==> config.mk <==
export PLATFORM = ihp-sg13g2
export DESIGN_NAME = shift_add_mult_n
export DESIGN_NICKNAME = d
export VERILOG_FILES = /design/src/rtl/shift_add_mult_n_pkg.sv /design/src/rtl/shift_add_mult_n_datapath.sv /design/src/rtl/shift_add_mult_n.sv
export SDC_FILE = /design/constraint.sdc
export NUM_CORES = 1
export LEC_CHECK = 0
export BUFFER_PORTS_ARGS = -buffer_cell sg13g2_buf_2
export CAP_MARGIN = 20
export CORE_UTILIZATION = 45
export DETAILED_ROUTE_END_ITERATION = 12
export GPL_TIMING_DRIVEN = 0
export PLACE_DENSITY = 0.75
export SLEW_MARGIN = 5
export SYNTH_ARGS = -nofsm -noshare
export SYNTH_HDL_FRONTEND = slang
export SYNTH_SLANG_ARGS = --single-unit
==> constraint.sdc <==
create_clock -name clk -period 2.45 [get_ports clk]
set_clock_uncertainty 0.15 [all_clocks]
set_input_delay 0.1225 -clock clk [delete_from_list [all_inputs] [get_ports clk]]
set_output_delay 0.1225 -clock clk [all_outputs]
set_load 0.05 [all_outputs]
==> src/rtl/shift_add_mult_n_pkg.sv <==
// Shared definitions for the shift-add multiplier family: FSM states, counter
// sizing and the operand magnitude helper used by several arithmetic blocks.
package shift_add_mult_n_pkg;

    typedef enum logic [1:0] {
        IDLE = 2'd0,
        CALC = 2'd1,
        FIN  = 2'd2
    } state_t;

    localparam int unsigned ABS_MAX_W = 64;

    // Step counter runs 0..N-1; at least one bit even for tiny N.
    function automatic int unsigned cnt_width(input int unsigned n);
        int unsigned w;
        if (n < 32'd3) begin
            w = 32'd1;
        end else begin
            w = $clog2(n);
        end
        return w;
    endfunction

    localparam int unsigned CNT_W_DEFAULT = cnt_width(32'd8);

    // |x| over the low w bits; in signed mode the most negative value maps to
    // 2^(w-1), which still fits in w unsigned bits.
    function automatic logic [ABS_MAX_W-1:0] abs_n(input logic [ABS_MAX_W-1:0] x,
                                                   input int unsigned          w,
                                                   input logic                 sgn);
        logic [ABS_MAX_W-1:0] mask;
        logic [ABS_MAX_W-1:0] r;
        logic                 msb;
        if (w >= ABS_MAX_W) begin
            mask = {ABS_MAX_W{1'b1}};
        end else begin
            mask = (64'd1 << w) - 64'd1;
        end
        msb = ((x >> (w - 32'd1)) & 64'd1) != 64'd0;
        if (sgn && msb) begin
            r = (~x + 64'd1) & mask;
        end else begin
            r = x & mask;
        end
        return r;
    endfunction

endpackage

==> src/rtl/shift_add_mult_n_datapath.sv <==
// Datapath of the shift-add multiplier: multiplicand/multiplier shifters,
// product accumulator and final two's-complement sign fix.
module mult_datapath_n
    import shift_add_mult_n_pkg::*;
#(
    parameter int N = 8
) (
    input  logic           clk,
    input  logic           rst_n,
    input  logic           load,
    input  logic           step,
    input  logic           fix,
    input  logic           sgn,
    input  logic [N-1:0]   a_in,
    input  logic [N-1:0]   b_in,
    output logic           b0,
    output logic           bzero_next,
    output logic [2*N-1:0] p
);

    logic [2*N-1:0] a_q, a_d;
    logic [2*N-1:0] p_q, p_d;
    logic [N-1:0]   b_q, b_d;
    logic           neg_q, neg_d;
    logic [N-1:0]   a_mag_s;
    logic [N-1:0]   b_mag_s;

    assign a_mag_s = N'(abs_n(64'(a_in), N, sgn));
    assign b_mag_s = N'(abs_n(64'(b_in), N, sgn));

    // Next-state selection: load new operands, take one shift-add step, or fix the sign.
    always_comb begin
        a_d   = a_q;
        b_d   = b_q;
        p_d   = p_q;
        neg_d = neg_q;
        if (load) begin
            a_d   = {{N{1'b0}}, a_mag_s};
            b_d   = b_mag_s;
            p_d   = {(2*N){1'b0}};
            neg_d = sgn & (a_in[N-1] ^ b_in[N-1]);
        end else if (step) begin
            if (b_q[0]) begin
                p_d = p_q + a_q;
            end else begin
                p_d = p_q;
            end
            a_d = a_q << 1;
            b_d = b_q >> 1;
        end else if (fix) begin
            if (neg_q) begin
                p_d = ~p_q + {{(2*N-1){1'b0}}, 1'b1};
            end else begin
                p_d = p_q;
            end
        end else begin
            p_d = p_q;
        end
    end

    // Datapath registers; reset clears everything so an aborted run leaves no result.
    always_ff @(posedge clk or negedge rst_n) begin
        if (!rst_n) begin
            a_q   <= {(2*N){1'b0}};
            b_q   <= {N{1'b0}};
            p_q   <= {(2*N){1'b0}};
            neg_q <= 1'b0;
        end else begin
            a_q   <= a_d;
            b_q   <= b_d;
            p_q   <= p_d;
            neg_q <= neg_d;
        end
    end

    assign b0         = b_q[0];
    assign bzero_next = (b_q[N-1:1] == {(N-1){1'b0}});
    assign p          = p_q;

endmodule

==> src/rtl/shift_add_mult_n.sv <==
// N-bit sequential shift-add multiplier with optional signed mode, early
// termination and a start/busy/done handshake. Control only; arithmetic lives in the datapath.
module shift_add_mult_n
    import shift_add_mult_n_pkg::*;
#(
    parameter int N         = 8,
    parameter bit SIGNED_EN = 1'b1
) (
    input  logic           clk,
    input  logic           reset,
    input  logic           start,
    input  logic           signed_mode,
    input  logic [N-1:0]   dataA,
    input  logic [N-1:0]   dataB,
    output logic           busy,
    output logic           done,
    output logic [2*N-1:0] P
);

    localparam int CW = cnt_width(N);

    state_t          state_q;
    logic [CW-1:0]   count_q;
    logic            done_q;
    logic            busy_q;
    logic            sgn_s;
    logic            load_s;
    logic            step_s;
    logic            fix_s;
    logic            b0_s;
    logic            bzero_next_s;

    generate
        if (SIGNED_EN) begin : g_signed
            assign sgn_s = signed_mode;
        end else begin : g_unsigned
            assign sgn_s = 1'b0;
        end
    endgenerate

    assign load_s = (state_q == IDLE) && start;
    assign step_s = (state_q == CALC);
    assign fix_s  = (state_q == FIN);

    mult_datapath_n #(.N(N)) u_dp (
        .clk        (clk),
        .rst_n      (reset),
        .load       (load_s),
        .step       (step_s),
        .fix        (fix_s),
        .sgn        (sgn_s),
        .a_in       (dataA),
        .b_in       (dataB),
        .b0         (b0_s),
        .bzero_next (bzero_next_s),
        .p          (P)
    );

    // Control FSM with step counter; busy and done are registered alongside the state.
    always_ff @(posedge clk or negedge reset) begin
        if (!reset) begin
            state_q <= IDLE;
            count_q <= {CW{1'b0}};
            done_q  <= 1'b0;
            busy_q  <= 1'b0;
        end else begin
            case (state_q)
                IDLE: begin
                    done_q <= 1'b0;
                    if (start) begin
                        state_q <= CALC;
                        count_q <= {CW{1'b0}};
                        busy_q  <= 1'b1;
                    end else begin
                        state_q <= IDLE;
                        busy_q  <= 1'b0;
                    end
                end
                CALC: begin
                    count_q <= count_q + {{(CW-1){1'b0}}, 1'b1};
                    // Stop once no multiplier bits remain or all N bits were consumed.
                    if (bzero_next_s || (count_q == CW'(N - 1))) begin
                        state_q <= FIN;
                    end else begin
                        state_q <= CALC;
                    end
                end
                FIN: begin
                    done_q  <= 1'b1;
                    busy_q  <= 1'b0;
                    state_q <= IDLE;
                end
                default: begin
                    state_q <= IDLE;
                    done_q  <= 1'b0;
                    busy_q  <= 1'b0;
                end
            endcase
        end
    end

    assign busy = busy_q;
    assign done = done_q;

endmodule

==> results of run 1 <==
## area by class of cell
type | count | area [µm²]
Inverter | 25 | 136.1
Multi-Input combinational cell | 321 | 3163
Buffer | 38 | 328.4
Timing Repair Buffer | 80 | 782.0
Sequential cell | 48 | 2351
Fill cell | 768 | 6118
Clock buffer | 9 | 130.6
## power by group through the flow
stage          Sequential [mW]  Clock, mW  Combinational, mW
2_1_floorplan             1.87          0               1.32
3_3_place_gp              1.69          0               1.96
3_5_place_dp              1.70          0               2.11
4_1_cts                   1.68      0.316               2.14
5_1_grt                   1.72      0.345               2.37
6_report                  1.69      0.307               2.15
## state kept, by name, summed over array words and instances, names as in the netlist
register,flops
u_dp.neg_q,1
busy,1
u_dp.b_q,8
count_q,3
u_dp.p,16
state_q,2
done,1
u_dp.a_q,16
## routing by layer
layer / track usage / vias to the layer above
Metal1: - / 1710
Metal2: 0.2112 / 1526
Metal3: 0.1223 / 110
Metal4: 0.001228 / 0
Metal5: 0 / -
## cells by family after synthesis
| logic type | after synthesis | synth area share |
|---|---|---|
| xor+xnor | 32 | 0.07771 |
| compound gates | 147 | 0.2439 |
| flops | 48 | 0.3934 |
| buf+inv | 63 | 0.07771 |
| simple gates | 142 | 0.2073 |
## timing repair
item | in CTS | in global routing
setup buffers | 0 | 0
endpoints found under the hold margin | 14 | 0
hold buffers | 15 | 0
resized for setup | 0 | 0
endpoints found under the setup margin | 0 | 0
## path summary, 6_finish.rpt
check                                to  slack, ns
max in group asynchronous   u_dp.a_q[2]       1.47
setup / recovery           u_dp.a_q[15]       0.37
hold reg to reg              count_q[2]       0.15
min in group clk             u_dp.neg_q       0.03
setup reg to reg           u_dp.a_q[15]       0.37
hold / removal               u_dp.p[12]       0.03
## worst max-delay path, cell delays in order (launching register included)
cell and delay (ns):
dfrbpq_1 0.17, buf_1 0.08, buf_1 0.17, nor2b_1 0.16, buf_1 0.12, buf_1 0.18, buf_1 0.14, buf_1 0.22
buf_1 0.18, buf_1 0.22, a22oi_1 0.12, inv_1 0.04
## placed cells by master (no fill, tap or decap), types with 9 or more instances in the layout
master / n
buf_2: 48
o21ai_1: 56
xnor2_1: 23
a21oi_1: 46
dlygate4sd3_1: 15
dfrbpq_1: 48
inv_1: 25
nor3_1: 13
nor2_1: 42
a22oi_1: 26
nand3_1: 12
buf_1: 52
buf_4: 11
nand2_1: 28
a21o_1: 14
xor2_1: 9
==> results.py, run 1 <==
metrics = {
    "sta": {
        "hold_viol": 0,
        "whs_ns": 0.02578,
        "drv_fanout": 0,
        "grt_setup_unrepaired": "no",
        "period_share": 0.8475,
        "fin_setup_tns_ns": 0,
        "period_minus_slack_ns": 2.076,
        "slew_headroom": 0.8667,
        "worst_slack_ns": 0.3736,
        "max_slew.worst_pin.slew_ns": 0.3344,
        "slew_viol_final": 0,
        "fmax_ghz": 0.4816,
        "setup_viol": 0,
    },
    "critical_path": {
        "worstReg2RegStart": "state_q[0]",
        "required_ns": 2.42,
        "crit_fanout": 8,
        "crit_arrival_ns": 2.04,
        "startpoint_type": "register",
        "crit_path_end_kind": "register",
        "reg2reg_depth": 11,
        "worstSetupPathType": "register to register",
        "cp-startpoint": "state_q[0]",
    },
    "detailed_routing": {
        "wl_metal4_um": 727,
        "drt-total-wl_mm": 12.92,
        "top_layer": "Metal4",
        "detail-route-antenna-nets": 0,
        "wl_metal3_mm": 5.519,
        "drt_pass1_iterations": 4,
        "drtIter0Drc": 280,
        "via_per_inst": 6.422,
        "wl_metal2_mm": 6.668,
        "drcViolationCount": 0,
        "vias": 3346,
        "post_drt_wl_per_cell_um": 24.79,
    },
    "power_and_ir_drop": {
        "switching_power_mw": 1.695,
        "seqPwrFrac": 0.407,
        "intPower_mw": 2.450,
        "ir_drop_v": 0.006681,
        "p_comb_frac": 0.519,
        "clock_power_share": 0.074,
        "cellPowerDensity_mw_per_mm2": 601.6,
        "p_sw_frac": 0.4089,
        "p_total_mw": 4.146,
        "p_leak_nw": 412.9,
    },
    "yosys": {
        "synth-warning-count": 1,
        "synthTopCellsByArea": "dfrbpq_1, o21ai_1, a21oi_1",
        "syn_inst": 432,
        "synth.most_common_cell": "o21ai_1",
        "syn_nets": 452,
        "synthFlopType": "dfrbpq_1",
        "synthDistinctLibCells": 32,
        "ys_seq_area_frac": 0.3934,
        "synth.ff_latch_count": 48,
        "yosysTopAreaCellShare": 0.3934,
        "synth_area_mm2": 0.005978,
        "synth_top_area_cell": "dfrbpq_1",
        "synth_commonest_cells": "o21ai_1, dfrbpq_1, a21oi_1",
        "syn-mean-instance-area_um2": 13.84,
    },
    "hold_path": {
        "hold_class": "input port to async pin",
    },
    "flow_run": {
        "cap_viol_max_count": 0,
    },
    "layout": {
        "fin_util": 0.5297,
        "nets": 543,
        "area_growth_pct": 15.27,
        "fin_area_mm2": 0.006891,
        "instances_no_fill": 521,
        "diodes": 0,
        "drive_gt1_frac": 0.1305,
    },
    "place": {
        "placed_cell_area_mm2": 0.006516,
        "post-dp-hpwl_mm": 10.07,
        "place.port_buffers": 36,
        "post-place-ws_ns": 0.4142,
        "place.gp.congestion": 0.5283,
        "placed_cells_incl_taps": 497,
    },
    "die": {
        "num_rows": 30,
        "num_tap_cells": 0,
        "die_w_um": 150.3,
        "design.die.area_mm2": 0.02258,
        "initial_core_util": 0.4596,
        "coreArea_mm2": 0.01301,
        "dieHeight_um": 150.3,
        "pin_count": 38,
    },
    "grt": {
        "grt_usage": 0.08110,
        "grt_pass1_vias": 3329,
        "grt_pass1_wl_mm": 20.88,
        "grt_max_degree": 9,
        "grt_antenna_before_repair": 0,
        "overflow": 0,
    },
    "clocking": {
        "clk_pin_slew_worst_paths_ns": 0.05,
        "cts_root_buf": "buf_4",
        "clk_latency_ns": 0.23,
        "cts_buffer_depth": 2,
        "cts_buffers": 9,
        "clock_sinks": 48,
        "htreeDepth": 3,
        "cts_tree": "done",
    },
    "run_status": {
        "status": "finished clean",
    },
}
(Power assumes the default switching activity.)
==> inputs of run 2 (changes only) <==
PLACE_DENSITY = 0.78   (was 0.75)
clock period = 1.9 ns   (was 2.45 ns; I/O delays follow)
==> results.py, run 2 (synthesized netlist as in run 1, its figures left out) <==
metrics = {
    "run_status": {
        "status": "finished clean",
    },
    "place": {
        "place.port_buffers": 36,
        "place.gp.congestion": 0.5311,
        "post-dp-hpwl_mm": 9.978,
        "placed_cells_incl_taps": 497,
    },
    "critical_path": {
        "crit_path_end_kind": "register",
        "crit_fanout": 8,
        "crit_arrival_ns": 1.83,
        "worstSetupPathType": "register to register",
        "startpoint_type": "register",
        "cp-startpoint": "u_dp.a_q[4]",
        "worstReg2RegStart": "u_dp.a_q[4]",
        "required_ns": 1.86,
    },
    "sta": {
        "max_slew.worst_pin.slew_ns": 0.3692,
        "period_minus_slack_ns": 1.873,
        "drv_fanout": 0,
        "setup_viol": 0,
        "hold_viol": 0,
        "slew_headroom": 0.8528,
        "grt_setup_unrepaired": "yes",
        "fmax_ghz": 0.5338,
        "slew_viol_final": 0,
        "period_share": 0.9860,
    },
    "die": {
        "pin_count": 38,
        "dieHeight_um": 150.3,
        "num_tap_cells": 0,
        "die_w_um": 150.3,
        "coreArea_mm2": 0.01301,
        "initial_core_util": 0.4596,
        "design.die.area_mm2": 0.02258,
        "num_rows": 30,
    },
    "grt": {
        "grt_antenna_before_repair": 0,
        "grt_pass1_wl_mm": 20.61,
        "grt_pass1_vias": 3234,
        "grt_usage": 0.08097,
        "grt_max_degree": 9,
        "overflow": 0,
    },
    "layout": {
        "instances_no_fill": 543,
        "fillCellCount": 735,
        "area_growth_pct": 20.91,
        "final_common_cell": "buf_1",
        "drive_gt1_frac": 0.1768,
        "diodes": 0,
        "nets": 565,
        "final_cell_mix": "buf_1, o21ai_1, buf_2",
    },
    "detailed_routing": {
        "drtIter0Drc": 281,
        "post_drt_wl_per_cell_um": 24.61,
        "drcViolationCount": 0,
        "drt-total-wl_mm": 13.37,
        "detail-route-antenna-nets": 0,
        "drt_pass1_iterations": 4,
        "via_per_inst": 6.368,
        "vias": 3458,
    },
    "clocking": {
        "clk_pin_slew_worst_paths_ns": 0.05,
        "cts_tree": "done",
        "clk_latency_ns": 0.24,
        "clock_sinks": 48,
        "htreeDepth": 3,
        "cts_buffer_depth": 2,
        "cts_buffers": 9,
        "cts_root_buf": "buf_4",
    },
    "flow_run": {
        "cap_viol_max_count": 0,
    },
    "power_and_ir_drop": {
        "cellPowerDensity_mw_per_mm2": 769.1,
        "p_total_mw": 5.560,
        "p_leak_nw": 400.6,
        "ir_drop_v": 0.01080,
    },
    "hold_path": {
        "hold_class": "input port to async pin",
    },
}
[run 2: cell count changes in the layout (fill, tap and decap cells not counted), moves of 5 or more]
| cell | change |
|---|---|
| buf_1 | +6 |
| buf_2 | +7 |
| buf_4 | +5 |
| dfrbpq_1 | -6 |
| dfrbpq_2 | +6 |
[run 2: layer usage]
layer | vias to the layer above | wire length [µm] | GRT usage
Metal4 | 2 | 960 | 0.0006139
Metal5 | - | 7 | 0
Metal3 | 151 | 5671 | 0.1216
Metal2 | 1552 | 6726 | 0.2120
Metal1 | 1753 | - | -
[run 2: repair_timing]
| item | 4_1_cts | 5_1_grt |
|---|---|---|
| hold buffers | 17 | 0 |
| hold endpoints to repair | 16 | 0 |
| pin swaps | 5 | 22 |
| gates resized for setup | 10 | 30 |
| setup buffers | 4 | 18 |
| setup endpoints to repair | 22 | 24 |
[run 2: final timing paths]
| kind | depth (start not counted) | slack, ns | to |
|---|---|---|---|
| max | 13 | 0.03 | u_dp.p[12] |
| min | 2 | 0.03 | u_dp.p[9] |
| max reg2reg | 13 | 0.03 | u_dp.p[12] |
| min reg2reg | 1 | 0.15 | count_q[1] |
| max in group asynchronous | 4 | 0.97 | u_dp.b_q[1] |
| min in group clk | 5 | 0.03 | u_dp.a_q[3] |
[run 2: layout make-up]
cell class	instances	area (µm²)	share of cell area
Multi-Input combinational cell	321	3208	0.4438
Sequential cell	48	2362	0.3268
Timing Repair Buffer	104	1074	0.1486
Buffer	36	317.5	0.04393
Inverter	25	136.1	0.01883
Clock buffer	9	130.6	0.01807
[run 2: per-stage QoR]
stage	setup WS, ns	cell area (µm²)	util	setup TNS (ns)	hold slack, ns
final	0.02663	7229	0.5556	0	0.02846
after global routing	-0.05693	7229	0.5556	-0.2221	0.02283
after CTS	0.0002109	6978	0.5364	0	0.01506
after detailed placement	-0.1487	6516	0.5008	-1.557	0.1398
after global placement	0.07031	6305	0.4847	0	0.1344
after floorplan	0.05893	5978	-	0	0.04201
[run 2: power breakdown]
group | switching (mW) | internal (mW)
Clock | 0.229 | 0.174
Combinational | 1.82 | 1.14
Sequential | 0.197 | 2.00
Total | 2.25 | 3.31
[run 2: critical path: stages, from the launching register on]
cell      delay [ns]
dfrbpq_1        0.18
buf_2           0.08
buf_2           0.12
o21ai_1         0.11
o21ai_1         0.10
and3_1          0.13
a221oi_1        0.13
buf_2           0.12
a21oi_2         0.06
o21ai_1         0.12
xor2_1          0.13
o21ai_1         0.14
a21oi_1         0.09
a21oi_1         0.08
==> inputs of run 3 (changes only) <==
CELL_PAD_IN_SITES_DETAIL_PLACEMENT = 1   (was not set)
CELL_PAD_IN_SITES_GLOBAL_PLACEMENT = 2   (was not set)
CORE_UTILIZATION = 34   (was 45)
PLACE_DENSITY = 0.88   (was 0.78)
==> results.py, run 3 (synthesized netlist as in run 1, its figures left out) <==
metrics = {
    "run_status": {
        "status": "finished clean",
    },
    "layout": {
        "drive_gt1_frac": 0.1805,
        "diodes": 0,
        "instances_no_fill": 543,
        "nets": 565,
        "fin_util": 0.4259,
        "area_growth_pct": 20.85,
        "fillCellCount": 1256,
        "multi_input_area_mm2": 0.003221,
        "final_cell_mix": "buf_1, buf_2, o21ai_1",
        "final-seq-area_mm2": 0.002359,
    },
    "detailed_routing": {
        "drt-total-wl_mm": 15.39,
        "vias": 3447,
        "drcViolationCount": 0,
        "via_per_inst": 6.348,
        "post_drt_wl_per_cell_um": 28.34,
        "drt_pass1_iterations": 4,
        "detail-route-antenna-nets": 0,
        "drtIter0Drc": 252,
    },
    "place": {
        "placed_cells_incl_taps": 497,
        "place.gp.congestion": 0.4984,
        "post-dp-hpwl_mm": 11.45,
        "place.port_buffers": 36,
    },
    "grt": {
        "grt_usage": 0.07470,
        "grt_max_degree": 9,
        "grt_pass1_vias": 3544,
        "grt_pass1_wl_mm": 23.98,
        "overflow": 0,
        "grt_antenna_before_repair": 0,
    },
    "clocking": {
        "clk_pin_slew_worst_paths_ns": 0.05,
        "clock_sinks": 48,
        "clk_latency_ns": 0.24,
        "htreeDepth": 3,
        "cts_buffers": 9,
        "cts_buffer_depth": 2,
        "cts_tree": "done",
        "cts_root_buf": "buf_4",
    },
    "power_and_ir_drop": {
        "ir_drop_v": 0.004764,
        "cellPowerDensity_mw_per_mm2": 779.6,
        "p_leak_nw": 591.7,
    },
    "critical_path": {
        "crit_arrival_ns": 1.86,
        "r2r_slack_ns": 0.01,
        "worstSetupPathType": "register to register",
        "cp-startpoint": "u_dp.p[2]",
        "crit_fanout": 6,
        "required_ns": 1.88,
        "worstReg2RegStart": "u_dp.p[2]",
        "crit_path_end_kind": "register",
        "startpoint_type": "register",
    },
    "die": {
        "pin_count": 38,
        "initial_core_util": 0.3524,
        "design.die.area_mm2": 0.02809,
        "dieHeight_um": 167.6,
        "num_rows": 34,
        "num_tap_cells": 0,
        "die_w_um": 167.6,
        "coreArea_mm2": 0.01696,
    },
    "sta": {
        "setup_viol": 0,
        "period_share": 0.9928,
        "max_slew.worst_pin.slew_ns": 0.3631,
        "fmax_ghz": 0.5301,
        "grt_setup_unrepaired": "yes",
        "slew_viol_final": 0,
        "slew_headroom": 0.8552,
        "hold_viol": 0,
        "period_minus_slack_ns": 1.886,
        "drv_fanout": 0,
    },
    "flow_run": {
        "cap_viol_max_count": 0,
    },
    "hold_path": {
        "min_from": "dataA[3]",
        "hold_class": "input port to register",
    },
}
## run 3: cell types whose count changed in the layout (fill, tap and decap cells not counted), moves of 2 or more
cell,delta
dfrbpq_1,+2
a21oi_1,-3
buf_2,+2
dfrbpq_2,-2
a21oi_2,+3
## run 3: path summary, 6_finish.rpt
kind                          endpoint  depth (start not counted)
max                         u_dp.p[15]                         11
min                        u_dp.a_q[3]                          5
max reg2reg                 u_dp.p[15]                         11
min reg2reg                 count_q[1]                          1
max in group asynchronous         busy                          4
min in group asynchronous    u_dp.p[6]                          2
## run 3: layout make-up
cell class | count | share of cell area
Timing Repair Buffer | 104 | 0.1497
Buffer | 36 | 0.04119
Inverter | 25 | 0.01883
Clock buffer | 9 | 0.01808
Sequential cell | 48 | 0.3265
Multi-Input combinational cell | 321 | 0.4458
## run 3: per-layer routing
metal	vias to the layer above	GRT usage	wire, µm
Metal1	1756	-	-
Metal2	1595	0.1920	7999
Metal3	96	0.1135	6588
Metal4	0	0.002763	799
Metal5	-	0	0
## run 3: what timing repair did
| action | CTS | global route |
|---|---|---|
| setup endpoints to repair | 25 | 25 |
| endpoints found under the hold margin | 16 | 0 |
| resized for setup | 12 | 28 |
| setup buffers | 6 | 16 |
| hold buffers | 17 | 0 |
| pin swaps | 7 | 19 |
| cloned | 0 | 0 |
## run 3: report_power, final
group	internal (mW)	total, mW	switching, mW
combinational	1.13	3.02	1.89
clock	0.175	0.412	0.237
sequential	2.00	2.20	0.201
## run 3: through the flow
| step | setup WS, ns | hold slack [ns] | power (mW) | TNS, ns | cell area (µm²) |
|---|---|---|---|---|---|
| 6_report | 0.01363 | 0.05228 | 5.633 | 0 | 7225 |
| 2_1_floorplan | 0.05893 | 0.04201 | 4.114 | 0 | 5978 |
| 3_5_place_dp | -0.2712 | 0.1427 | 4.999 | -3.225 | 6516 |
| 5_1_grt | -0.1114 | 0.03730 | 6.056 | -0.5313 | 7225 |
| 3_3_place_gp | 0.03156 | 0.1345 | 4.790 | 0 | 6305 |
| 4_1_cts | 0.003968 | 0.03447 | 5.501 | 0 | 6998 |
## run 3: worst max-delay path: stages (launching register included)
cell and delay, ns:
dfrbpq_2 0.21, buf_16 0.08, or4_1 0.23, nor4_2 0.18, nand2_2 0.10, or2_2 0.18, nor3_2 0.16, nor3_2 0.08
a21o_1 0.11, a22oi_1 0.07, o21ai_1 0.07, or3_1 0.15
